## config.mk

```make
export PLATFORM = ihp-sg13g2
export DESIGN_NAME = sync_fifo_native_rd_adapter
export DESIGN_NICKNAME = d
export VERILOG_FILES = /design/src/rtl/fifo_pkg.sv /design/src/rtl/fifo_rd_skid_buf.sv /design/src/rtl/sync_fifo_native_rd_adapter.sv
export SDC_FILE = /design/constraint.sdc
export NUM_CORES = 1
export LEC_CHECK = 0
export BUFFER_PORTS_ARGS = -buffer_cell sg13g2_buf_2
export CAP_MARGIN = 20
export CORE_AREA = 20 20 83 86
export CTS_BUF_LIST = sg13g2_buf_4 sg13g2_buf_8 sg13g2_buf_16
export CTS_CLUSTER_DIAMETER = 60
export DETAILED_ROUTE_END_ITERATION = 16
export DIE_AREA = 0 0 103 106
export GPL_ROUTABILITY_DRIVEN = 0
export PLACE_DENSITY = 0.74
export RECOVER_POWER = 25
export SYNTH_ARGS = -nofsm -noshare
export SYNTH_HDL_FRONTEND = slang
export SYNTH_SLANG_ARGS = --single-unit
```

## constraint.sdc

```tcl
create_clock -name clk -period 0.9 [get_ports clk]
set_input_delay 0.18 -clock clk [delete_from_list [all_inputs] [get_ports clk]]
set_output_delay 0.18 -clock clk [all_outputs]
set_load 0.005 [all_outputs]
```

## src/rtl/fifo_pkg.sv

```systemverilog
// Shared types and constants for the native-FIFO read adapter and its holding buffer.
package fifo_pkg;

   localparam int SKID_DEPTH = 2;

   typedef logic [1:0] occ_t;

   typedef enum logic [1:0] {
      BUF_EMPTY,
      BUF_ONE,
      BUF_TWO
   } buf_state_t;

   function automatic buf_state_t occ_to_state(input occ_t occ);
      case (occ)
         2'd0:    return BUF_EMPTY;
         2'd1:    return BUF_ONE;
         default: return BUF_TWO;
      endcase
   endfunction

endpackage

```

## src/rtl/fifo_rd_skid_buf.sv

```systemverilog
// Two-entry holding buffer that absorbs the FIFO's registered read latency.
// Push writes at the tail, pop advances the head; both pointers wrap modulo 2.
module fifo_rd_skid_buf
   import fifo_pkg::*;
#(
   parameter int DATA_WIDTH = 8
) (
   input  logic                  clk,
   input  logic                  rst,
   input  logic                  push,
   input  logic [DATA_WIDTH-1:0] push_data,
   input  logic                  pop,
   output occ_t                  occ,
   output logic [DATA_WIDTH-1:0] head_data
);

   logic head_q, head_d;
   logic tail_q, tail_d;
   occ_t occ_q, occ_d;
   logic [DATA_WIDTH-1:0] entries [SKID_DEPTH];

   always_comb begin
      head_d = pop  ? ~head_q : head_q;
      tail_d = push ? ~tail_q : tail_q;
      occ_d  = occ_q + occ_t'(push) - occ_t'(pop);
   end

   always_ff @(posedge clk) begin
      if (rst) begin
         head_q <= 1'b0;
         tail_q <= 1'b0;
         occ_q  <= '0;
      end else begin
         head_q <= head_d;
         tail_q <= tail_d;
         occ_q  <= occ_d;
      end
   end

   for (genvar gi = 0; gi < SKID_DEPTH; gi++) begin : g_entry
      logic [DATA_WIDTH-1:0] entry_q, entry_d;

      always_comb begin
         entry_d = (push && (tail_q == 1'(gi))) ? push_data : entry_q;
      end

      always_ff @(posedge clk) begin
         if (rst) begin
            entry_q <= '0;
         end else begin
            entry_q <= entry_d;
         end
      end

      assign entries[gi] = entry_q;
   end

   assign occ       = occ_q;
   assign head_data = entries[head_q];

endmodule

```

## src/rtl/sync_fifo_native_rd_adapter.sv

```systemverilog
// Turns the native FIFO read port (1-cycle registered read) into a valid/ready stream.
// Optional m_last packet marking is enabled with the FIFO_RD_LAST_EN macro.
module sync_fifo_native_rd_adapter
   import fifo_pkg::*;
#(
   parameter int DATA_WIDTH = 8,
   parameter int PKT_LEN    = 16
) (
   input  logic                  clk,
   input  logic                  rst,
   output logic                  fifo_rd_en,
   input  logic [DATA_WIDTH-1:0] fifo_rd_data,
   input  logic                  fifo_empty,
   output logic                  m_valid,
   input  logic                  m_ready,
   output logic [DATA_WIDTH-1:0] m_data
`ifdef FIFO_RD_LAST_EN
   ,
   output logic                  m_last
`endif
);

   logic                  infl_q, infl_d;
   occ_t                  occ;
   logic [DATA_WIDTH-1:0] head_data;
   buf_state_t            buf_state;
   logic                  pop;
   logic [2:0]            demand;

   // A read is only issued if the beat it returns is guaranteed a free slot.
   always_comb begin
      buf_state  = occ_to_state(occ);
      m_valid    = !rst && (buf_state != BUF_EMPTY);
      m_data     = rst ? '0 : head_data;
      pop        = m_valid && m_ready;
      demand     = 3'(occ) + 3'(infl_q) - 3'(pop);
      fifo_rd_en = !fifo_empty && !rst && (demand <= 3'd1);
      infl_d     = fifo_rd_en;
   end

   always_ff @(posedge clk) begin
      if (rst) begin
         infl_q <= 1'b0;
      end else begin
         infl_q <= infl_d;
      end
   end

   fifo_rd_skid_buf #(
      .DATA_WIDTH (DATA_WIDTH)
   ) u_skid (
      .clk       (clk),
      .rst       (rst),
      .push      (infl_q),
      .push_data (fifo_rd_data),
      .pop       (pop),
      .occ       (occ),
      .head_data (head_data)
   );

`ifdef FIFO_RD_LAST_EN
   localparam int CNT_W = $clog2(PKT_LEN);
   logic [CNT_W-1:0] cnt_q, cnt_d;

   always_comb begin
      cnt_d = cnt_q;
      if (pop) begin
         cnt_d = (cnt_q == CNT_W'(PKT_LEN - 1)) ? '0 : cnt_q + CNT_W'(1);
      end
      m_last = m_valid && (cnt_q == CNT_W'(PKT_LEN - 1));
   end

   always_ff @(posedge clk) begin
      if (rst) begin
         cnt_q <= '0;
      end else begin
         cnt_q <= cnt_d;
      end
   end
`endif

endmodule
```

# Word level (Yosys, flattened, before mapping)
# Index checks and enable logic that the tools add are counted.
# word_totals
input_bits	12
register_bits	21
out_inout_bits	10
# classes
magnitude_cmp	2
muxes	5
eq_ne	1
n_addsub	4
bitwise	3
n_reduce_logical	10
# op_table
cell	count
two-way mux 8 bit	4
logical AND 1 bit	6
case mux 2 bit (2 select lines)	1
adder 2 x 1 -> 3 bit	1
<= comparator 3 x 1 -> 1 bit, second input constant	1
subtractor 3 x 1 -> 3 bit	1
adder 2 x 1 -> 2 bit	1
equality test 2 x 1 -> 1 bit, second input constant	1
greater-or-equal comparator 2 bit, second input constant	1
logical NOT 1 bit	2
logical NOT 2 bit	1
NOT 1 bit	2
NOT 1 -> 2 bit	1
nonzero test 2 bit	1
subtractor 2 x 1 -> 2 bit	1

# Logic depth before layout (Yosys ltp)
# Gate-level depths: netlist (run 1).
# logic_depth
depth_word	8
depth_mapped	4
ltp_nobuf	3

# Modules after synthesis
# From an unflattened synthesis (run 1), not the netlist that was laid out.
# unflattened
hier_cells	120
area_unflattened_um2	1984.9
# by_module_without_submodules
mod	area_per_inst_um2	cells_each	n_inst	seq_area_each_um2
fifo_rd_skid_buf	1741.8	99	1	979.8
sync_fifo_native_rd_adapter	243.1	21	1	49.0

# Worst setup path before layout (run 1)
# OpenSTA, ideal clock, no wires.
# synth_path
path_kind	register to output
start	register u_skid.head_q
end	output port m_data[6]
path_stages_with_launch	4
t_required_ps	720
path_buffers	1
slack_ps	238
arrival_ps	482
path_cell_list	dfrbpq_1 buf_2 nand2b_1 a21oi_1
# synth_between
elab_chain_len	5
# synth_lines
element	line_no	text
start: declaration	fifo_rd_skid_buf.sv:17	logic head_q, head_d;
start signal: assignment	fifo_rd_skid_buf.sv:30	head_q <= 1'b0;
start signal: assignment	fifo_rd_skid_buf.sv:34	head_q <= head_d;
NOT 1 -> 2 bit (implied by the code)	fifo_rd_skid_buf.sv:59	assign head_data = entries[head_q];
two-way mux 8 bit (implied by the code) (3 in a row)	fifo_rd_skid_buf.sv:59	
two-way mux 8 bit	sync_fifo_native_rd_adapter.sv:34	m_data = rst ? '0 : head_data;
end: declaration	sync_fifo_native_rd_adapter.sv:16	output logic [DATA_WIDTH-1:0] m_data
# Every way passes these cells. The select of a mux whose other input is x is not followed.

# Worst setup path in the final report (run 1)
# layout_path
start	register u_skid.occ_q[1], in the netlist u_skid.occ[1]
end	output port fifo_rd_en
# layout_between
elab_chain_len	8
word_cells_on_any_way	10
cone_classes	add/sub: 2; order compare: 1; eq/ne: 1; mux: 1; reduce/logical: 5
# layout_lines
element	line_no	text
start: declaration	fifo_rd_skid_buf.sv:19	occ_t occ_q, occ_d;
start signal: assignment	fifo_rd_skid_buf.sv:32	occ_q <= '0;
start signal: assignment	fifo_rd_skid_buf.sv:36	occ_q <= occ_d;
equality test 2 x 1 -> 1 bit / logical NOT 2 bit (equally long branches)	fifo_pkg.sv:15	case (occ)
case mux 2 bit (2 select lines)	fifo_pkg.sv:15	
nonzero test 2 bit	sync_fifo_native_rd_adapter.sv:33	m_valid = !rst && (buf_state != BUF_EMPTY);
logical AND 1 bit	sync_fifo_native_rd_adapter.sv:33	
logical AND 1 bit	sync_fifo_native_rd_adapter.sv:35	pop = m_valid && m_ready;
subtractor 3 x 1 -> 3 bit (*)	sync_fifo_native_rd_adapter.sv:36	demand = 3'(occ) + 3'(infl_q) - 3'(pop);
<= comparator 3 x 1 -> 1 bit (*)	sync_fifo_native_rd_adapter.sv:37	fifo_rd_en = !fifo_empty && !rst && (demand <= 3'd1);
logical AND 1 bit (*)	sync_fifo_native_rd_adapter.sv:37	
end: declaration	sync_fifo_native_rd_adapter.sv:11	output logic fifo_rd_en,
# Mark *: on every way between the ends. The rest lies on a longest branch, timed or not.

==> results of run 1 <==
==> final timing paths <==
path	slack [ns]	endpoint	cells past startpoint	startpoint
worst max-delay path	-0.05	fifo_rd_en	4	u_skid.occ[1]
worst min-delay path	0.16	u_skid.g_entry[0].entry_q[3]	3	fifo_rd_data[3]
worst max register to register	0.07	u_skid.occ[1]	5	u_skid.occ[1]
worst min register to register	0.30	u_skid.g_entry[1].entry_q[2]	2	u_skid.g_entry[1].entry_q[2]
==> flip-flops by register name, summed over array words and instances (netlist names) <==
name and cells:
infl_q 1, u_skid.head_q 1, u_skid.g_entry.entry_q 16, u_skid.tail_q 1, u_skid.occ 2
==> stage by stage <==
step | area (µm²) | hold WS (ns) | setup WS, ns
2_1_floorplan | 2061 | 0.2754 | 0.2381
3_3_place_gp | 2301 | 0.2840 | 0.08979
3_5_place_dp | 2301 | 0.2903 | 0.05590
4_1_cts | 2468 | 0.1521 | -0.03616
5_1_grt | 2527 | 0.1511 | -0.1056
6_report | 2527 | 0.1585 | -0.04766
==> timing repair <==
item                                    CTS  global route
setup buffers                             6             2
endpoints found under the setup margin    8            10
pin swaps                                10             2
gates resized for setup                   9            11
==> power groups by stage <==
stage	clock network (W)	logic (W)	registers, W
final	0.000430	0.000157	0.00132
after global routing	0.000480	0.000175	0.00132
after CTS	0.000446	0.000150	0.00132
after detailed placement	0	0.000139	0.00133
after global placement	0	0.000135	0.00133
after floorplan	0	0.0000816	0.00133
==> synth_stat cells, drive strengths merged <==
cell,number,share of area
nand2,42,0.16
a21oi,29,0.14
dfrbpq,21,0.54
nand2b,9,0.045
buf,5,0.024
inv,4,0.011
nor2,3,0.011
nor2b,3,0.018
o21ai,2,0.0095
or2,2,0.0095
and2,1,0.0047
and4,1,0.0076
mux2,1,0.0095
nand3,1,0.0047
tiehi,1,0.0038
xor2,1,0.0076
==> area by class of cell <==
class,count,area share
Timing Repair Buffer,39,0.1421
Tie cell,21,0.06030
Clock inverter,3,0.006461
Multi-Input combinational cell,95,0.3431
Sequential cell,21,0.4099
Inverter,4,0.009332
Clock buffer,5,0.02871
==> cell usage in the layout (no fill, tap or decap), drive strengths merged <==
cell type | netlist | layout
and2 | 1 | 1
a21oi | 29 | 29
nand2b | 9 | 9
mux2 | 1 | 1
nor2 | 3 | 3
inv | 4 | 7
nor2b | 3 | 3
o21ai | 2 | 2
xor2 | 1 | 1
nand2 | 42 | 42
buf | 5 | 44
and4 | 1 | 1
dfrbpq | 21 | 21
tiehi | 1 | 21
or2 | 2 | 2
nand3 | 1 | 1
==> worst max-delay path, cell delays in order (launching register included) <==
cell and delay [ns]:
dfrbpq_2 0.21, inv_2 0.05, o21ai_1 0.14, a21oi_1 0.09, buf_2 0.09
==> logic make-up after synthesis <==
group,Yosys count,share of synthesized area
AO/OA/AOI/OAI,31,0.1468
XOR/XNOR,1,0.007576
buffers and inverters,9,0.03504
flip-flops,21,0.5369
multiplexers,1,0.009470
other,1,0.003788
AND/OR/NAND/NOR,62,0.2604
==> metal layers <==
layer,vias up,GRT usage,share of wire
Metal5,-,0,0
Metal4,0,0,0.019
Metal3,20,0.07670,0.41
Metal2,385,0.1333,0.57
Metal1,527,-,-
==> metrics.yaml, run 1 <==
cts_buffer_depth: 2
post-route-util: 0.6697
worstPathRequired_ns: 0.72
grt_max_degree: 9
internal_power_w: 0.001593
ir_drop_uv: 13420
rows: 16
cts.sinks: 21
drc_errors: 0
crit_type: "flop to primary output"
antenna_cells: 0
share_seq_of_total_power: 0.692
core_mm2: 0.003774
wl_metal2_um: 2107
metal4_length_um: 68
fin_cells: 188
regArea_mm2: 0.001036
syn_inst: 126
synth.avg_cell_area_um2: 15.21
first_pass_iters: 4
htree_levels: 2
post-route-period-util: 1.053
rsz0062_at_grt: "true"
antenna_found_initial: 0
cts_root_buf: "buf_4"
endpoint_kind: "primary output"
dp.final_hpwl_um: 2740
io_buffers: 21
status: "finished, violations left"
fp.dieW_um: 103
nFillCells: 207
power_frac_clock: 0.226
maxCapViolCount: 0
grt_usage: 0.05038
power_density_mw_per_mm2: 754.5
leakage_nw: 87.32
cts_buffers: 5
cp.arrival_ns: 0.77
drtAntennaViolNets: 0
synthesis.area_mm2: 0.001916
drt-total-wl_um: 3669
cts_tree: "built"
drv_fanout: 0
slew_headroom: 0.9181
wl_metal3_um: 1493
dr.first_iter.drc_count: 62
fin_crit_ns: 0.9477
grt_pass1_vias: 963
min_path_type: "input port to flop"
placed_cells: 172
multi_input_area_um2: 867.3
synthToLayoutAreaGrowth_pct: 31.91
startpoint_type: "flop"
worstMarginPinSlew_ns: 0.2053
via_per_inst: 4.957
fin_nets: 199
ys_seq_elements: 21
violations: "negative setup slack"
switching_share: 0.1645
skew_ns: 0.0007566
cts_hold_buf: 0
clock_latency_ns: 0.19
fin_tns_setup_ns: -0.1644
die_h_um: 106
drive_above_1_share: 0.2660
ys_types: 18
overflow: 0
finalSetupViolCount: 9
path_clk_slew_ns: 0.04
ios: 22
fin_ws_ns: -0.04766
well_tap_count: 0
cp_max_fo: 4
dieArea_mm2: 0.01092
total_power_w: 0.001907
wl_per_cell_um: 19.52
hold_viol: 0
yosys_warnings: 1
combPwrFrac: 0.082
slew_violations: 0
initial_core_util: 0.5077
vias: 932
p_sw_w: 0.0003138
ys_seq_area_frac: 0.5369
grt_pass1_wl_um: 5796
max_freq_ghz: 1.055
Power figures use the tool's default switching activity.
==> inputs of run 2 (changes only) <==
--- a/config.mk
+++ b/config.mk
@@ -17,2 +17,3 @@
 export RECOVER_POWER = 25
+export SLEW_MARGIN = 20
 export SYNTH_ARGS = -nofsm -noshare
--- a/constraint.sdc
+++ b/constraint.sdc
@@ -3,2 +3,2 @@
 set_output_delay 0.18 -clock clk [all_outputs]
-set_load 0.005 [all_outputs]
+set_load 0.02 [all_outputs]
==> metrics.yaml, run 2 (synthesis results as in run 1) <==
violations: "negative setup slack"  # unchanged
pre_cts_ws_ns: 0.02839  # was 0.05590 ns
post-route-period-util: 1.052  # was 1.053
drt-total-wl_um: 3508  # was 3669 µm
startpoint_type: "flop"  # unchanged
fin_crit_ns: 0.9468  # was 0.9477 ns
cts_root_buf: "buf_4"  # unchanged
status: "finished, violations left"  # unchanged
grt_pass1_wl_um: 5688  # was 5796 µm
cp_max_fo: 8  # was 4
ios: 22  # unchanged
post_dp_cell_area_mm2: 0.002301  # unchanged
grt_pass1_vias: 937  # was 963
drc_errors: 0  # unchanged
grt_usage: 0.04903  # was 0.05038
cts_hold_buf: 0  # unchanged
max_freq_ghz: 1.056  # was 1.055 GHz
htree_levels: 2  # unchanged
wl_per_cell_um: 18.76  # was 19.52 µm
ir_drop_uv: 7251  # was 13420 µV
dieArea_mm2: 0.01092  # unchanged
fp.dieW_um: 103  # unchanged
design_area_mm2: 0.002529  # was 0.002527 mm²
vias: 950  # was 932
crit_chain: "buf_8 > nand2b_1 > a21oi_1 > buf_2"  # was inv_2 > o21ai_1 > a21oi_1 > buf_2
leakage_nw: 89.21  # was 87.32 nW
antenna_found_initial: 0  # unchanged
slew_violations: 0  # unchanged
cts_buffer_depth: 2  # unchanged
fin_nets: 198  # was 199
rows: 16  # unchanged
grt_max_degree: 9  # unchanged
synthToLayoutAreaGrowth_pct: 32.01  # was 31.91%
cts.sinks: 21  # unchanged
slew_headroom: 0.9176  # was 0.9181
power_density_mw_per_mm2: 753.9  # was 754.5 mW/mm²
drtAntennaViolNets: 0  # unchanged
path_clk_slew_ns: 0.04  # about the same
via_per_inst: 5.080  # was 4.957
layout_commonest_cell: "nand2_1"  # unchanged
drv_fanout: 0  # unchanged
max_stage_delay_ns: 0.21  # about the same
total_power_w: 0.001907  # about the same
cts_buffers: 5  # unchanged
cts_tree: "built"  # unchanged
die_h_um: 106  # unchanged
core_mm2: 0.003774  # unchanged
drive_above_1_share: 0.2513  # was 0.2660
dr.first_iter.drc_count: 62  # unchanged
final_cell_mix: "nand2_1 (41), a21oi_1 (24), buf_2 (24)"  # was nand2_1 (40), buf_2 (24), a21oi_1 (21), tiehi (21), dfrbpq_1 (17)
regMostFlops: "u_skid.g_entry.entry_q"  # unchanged
path_buf_inv: 2  # unchanged
slowest_stage: "dfrbpq_2"  # unchanged
io_buffers: 21  # unchanged
initial_core_util: 0.5077  # unchanged
fin_ws_ns: -0.04683  # was -0.04766 ns
well_tap_count: 0  # unchanged
metal4_length_um: 59  # was 68 µm
finalSetupViolCount: 9  # unchanged
wl_metal3_um: 1435  # was 1493 µm
clock_latency_ns: 0.19  # about the same
min_path_type: "input port to flop"  # unchanged
maxCapViolCount: 0  # unchanged
rsz0062_at_grt: "true"  # unchanged
endpoint_kind: "primary output"  # unchanged
overflow: 0  # unchanged
cp.arrival_ns: 0.77  # about the same
first_pass_iters: 4  # unchanged
hold_viol: 0  # unchanged
wl_metal2_um: 2013  # was 2107 µm
crit_family: "flip-flops"  # was compound AO/OA/AOI/OAI gates
skew_ns: 0.004937  # was 0.0007566 ns
worstPathRequired_ns: 0.72  # about the same
crit_type: "flop to primary output"  # unchanged
largest_reg_flops: 16  # unchanged
worstMarginPinSlew_ns: 0.2066  # was 0.2053 ns
dp.final_hpwl_um: 2599  # was 2740 µm
antenna_cells: 0  # unchanged
==> run 2: cell types whose count changed in the layout (fill, tap and decap cells not counted), sizes merged <==
| cell | change |
|---|---|
| buf | -1 |
==> run 2: final timing paths <==
path	end	cells after the start	startpoint	slack, ns
hold reg to reg	u_skid.g_entry[1].entry_q[2]	2	u_skid.g_entry[1].entry_q[2]	0.30
setup reg to reg	u_skid.g_entry[0].entry_q[1]	3	infl_q	0.14
hold / removal	u_skid.g_entry[0].entry_q[0]	3	fifo_rd_data[0]	0.16
setup / recovery	m_data[5]	4	u_skid.head_q	-0.05
==> run 2: final cells by class <==
cell class	instances	area, µm²
clock buffers	5	72.58
clock inverters	3	16.33
fillers	197	1245
inverters	4	23.59
multi-input cells	95	843.7
flip-flops and latches	21	1036
tie cells	21	152.4
repair buffers	38	384.7
==> run 2: worst min-delay path: cells and delay by family <==
family / cells / cell delay, ns
simple gates: 1 / 0.03
buf+inv: 1 / 0.06
compound gates: 1 / 0.05
==> run 2: stage by stage <==
stage | hold WS, ns | util | instances | TNS, ns
global route | 0.1541 | 0.6702 | 187 | -0.8152
detailed placement | 0.2888 | 0.6096 | 172 | 0
finish | 0.1641 | 0.6702 | 187 | -0.3096
floorplan | 0.2754 | - | 146 | 0
CTS | 0.1565 | 0.6553 | 185 | -0.3991
global placement | 0.2828 | 0.6096 | 172 | 0
==> run 2: layer usage <==
layer | track usage | share of wire | vias to the layer above
Metal2 | 0.1333 | 0.57 | 406
Metal1 | - | - | 529
Metal3 | 0.07209 | 0.41 | 15
Metal5 | 0 | 0 | -
Metal4 | 0 | 0.017 | 0
==> run 2: where the power goes <==
group	switching, W	internal [W]
registers	0.0000152	0.00130
logic	0.0000888	0.0000755
clock network	0.000208	0.000215
total	0.000312	0.00159
==> run 2: what timing repair did <==
action	in CTS	in global routing
pin swaps	8	3
resized for setup	11	7
setup buffers	5	2
cloned	0	0
setup endpoints to repair	9	10
==> inputs of run 3 (changes only) <==
Settings changed: SKIP_LAST_GASP set to 1, TNS_END_PERCENT set to 1.
==> metrics.yaml, run 3 (synthesis results as in run 1) <==
antenna_found_initial: 0  # unchanged
endpoint_kind: "primary output"  # unchanged
overflow: 0  # unchanged
slew_headroom: 0.9167  # was 0.9176
grt_pass1_wl_um: 5644  # was 5688 µm
fin_tns_setup_ns: -0.3479  # was -0.3096 ns
drive_above_1_share: 0.2299  # was 0.2513
regArea_mm2: 0.001036  # unchanged
clock_latency_ns: 0.19  # about the same
min_path_cells: 3  # unchanged
reg2reg_slack_ns: 0.13  # was 0.14 ns
grt_max_degree: 9  # unchanged
via_per_inst: 5.027  # was 5.080
min_path_type: "input port to flop"  # unchanged
wl_per_cell_um: 19.01  # was 18.76 µm
vias: 940  # was 950
hp-start: "fifo_rd_data[0]"  # unchanged
fin_nets: 198  # unchanged
min_to: "u_skid.g_entry[0].entry_q[0]"  # unchanged
cts_root_buf: "buf_4"  # unchanged
fin_ws_ns: -0.05306  # was -0.04683 ns
cp.arrival_ns: 0.77  # about the same
post-route-period-util: 1.059  # was 1.052
crit_chain: "inv_1 > o21ai_1 > a21oi_1 > buf_2"  # was buf_8 > nand2b_1 > a21oi_1 > buf_2
status: "finished, violations left"  # unchanged
r2r_start: "infl_q"  # unchanged
multi_input_area_um2: 829.2  # was 843.7 µm²
synthToLayoutAreaGrowth_pct: 30.40  # was 32.01%
ir_drop_uv: 7240  # was 7251 µV
crit_type: "flop to primary output"  # unchanged
cts_buffers: 5  # unchanged
drtAntennaViolNets: 0  # unchanged
path_buf_inv: 2  # unchanged
worstMarginPinSlew_ns: 0.2090  # was 0.2066 ns
final_cell_mix: "nand2_1 (42), a21oi_1 (26), buf_2 (24)"  # was nand2_1 (41), a21oi_1 (24), buf_2 (24)
rows: 16  # unchanged
finalSetupViolCount: 9  # unchanged
design_area_mm2: 0.002498  # was 0.002529 mm²
path_clk_slew_ns: 0.04  # about the same
grt_pass1_vias: 922  # was 937
reg2reg_to: "u_skid.g_entry[0].entry_q[1]"  # unchanged
fp.dieW_um: 103  # unchanged
cts_buffer_depth: 2  # unchanged
drc_errors: 0  # unchanged
core_mm2: 0.003774  # unchanged
well_tap_count: 0  # unchanged
grt_usage: 0.04874  # was 0.04903
die_h_um: 106  # unchanged
dieArea_mm2: 0.01092  # unchanged
skew_ns: 0.004324  # was 0.004937 ns
leakage_nw: 90.22  # was 89.21 nW
drv_fanout: 0  # unchanged
slowest_stage: "dfrbpq_2"  # unchanged
startpoint_type: "flop"  # unchanged
crit_family: "flip-flops"  # unchanged
cts.sinks: 21  # unchanged
first_pass_iters: 4  # unchanged
nFillCells: 198  # was 197
slew_violations: 0  # unchanged
rr_worst_depth: 3  # unchanged
post_dp_cell_area_mm2: 0.002301  # unchanged
largest_reg_flops: 16  # unchanged
htree_levels: 2  # unchanged
max_freq_ghz: 1.049  # was 1.056 GHz
cp_max_fo: 7  # was 8
regMostFlops: "u_skid.g_entry.entry_q"  # unchanged
cts_tree: "built"  # unchanged
violations: "negative setup slack"  # unchanged
layout_commonest_cell: "nand2_1"  # unchanged
io_buffers: 21  # unchanged
worstPathRequired_ns: 0.72  # about the same
dr.first_iter.drc_count: 37  # was 62
rsz0062_at_grt: "true"  # unchanged
hold_viol: 0  # unchanged
max_stage_delay_ns: 0.22  # was 0.21 ns
antenna_cells: 0  # unchanged
dp.final_hpwl_um: 2599  # unchanged
power_density_mw_per_mm2: 762.7  # was 753.9 mW/mm²
initial_core_util: 0.5077  # unchanged
maxCapViolCount: 0  # unchanged
ios: 22  # unchanged
drt-total-wl_um: 3555  # was 3508 µm
fin_crit_ns: 0.9531  # was 0.9468 ns
run 3: cell count changes in the layout (fill, tap and decap cells not counted):
| cell | previous run | this run |
|---|---|---|
| nand2_1 | 41 | 42 |
| buf_1 | 10 | 11 |
| a21oi_2 | 5 | 3 |
| a21oi_1 | 24 | 26 |
| nand2_2 | 1 | 0 |
| buf_8 | 4 | 3 |
run 3: per-stage QoR:
step           power (W)  utilization  std cells  hold WS [ns]  setup slack [ns]
2_1_floorplan   0.001418            -        146        0.2754            0.1495
3_3_place_gp    0.001474       0.6096        172        0.2828           0.07019
3_5_place_dp    0.001479       0.6096        172        0.2888           0.02839
4_1_cts         0.001913       0.6538        185        0.1565          -0.05406
5_1_grt         0.001981       0.6620        187        0.1541           -0.1072
6_report        0.001905       0.6620        187        0.1642          -0.05306
run 3: power by group:
part | switching, W | total, W | internal [W]
Clock | 0.000210 | 0.000425 | 0.000215
Combinational | 0.0000881 | 0.000161 | 0.0000731
Sequential | 0.0000153 | 0.00132 | 0.00130
run 3: cell type report:
class                   count  area share
clock buffers               5     0.02905
clock inverters             3    0.006536
inverters                   4    0.009441
multi-input cells          95      0.3319
flip-flops and latches     21      0.4147
tie cells                  21     0.06100
repair buffers             38      0.1474
run 3: worst max-delay path by stage:
stage / start / end / slack, ns / cells past startpoint
after floorplan: u_skid.head_q / m_data[6] / 0.15 / 3
final: infl_q / fifo_rd_en / -0.05 / 4
after CTS: u_skid.head_q / m_data[2] / -0.05 / 4
after global placement: m_ready / fifo_rd_en / 0.07 / 5
after global routing: u_skid.head_q / m_data[6] / -0.11 / 4
after detailed placement: m_ready / fifo_rd_en / 0.03 / 5
run 3: per-layer routing:
layer	up-vias	track usage	wire [µm]	share of wire
Metal1	528	-	-	-
Metal2	408	0.1333	2080	0.59
Metal3	4	0.07110	1461	0.41
Metal4	0	0	13	0.0037
Metal5	-	0	0	0
run 3: what timing repair did:
item,in CTS,in global routing
hold buffers,0,0
setup buffers,5,2
pin swaps,6,2
resized for setup,10,2
setup endpoints to repair,9,10
endpoints found under the hold margin,0,0
run 3: worst reg2reg max path: stages (launching register included):
cell and delay (ns):
dfrbpq_2 0.23, nor2b_2 0.24, nand2_1 0.09, a21oi_1 0.07
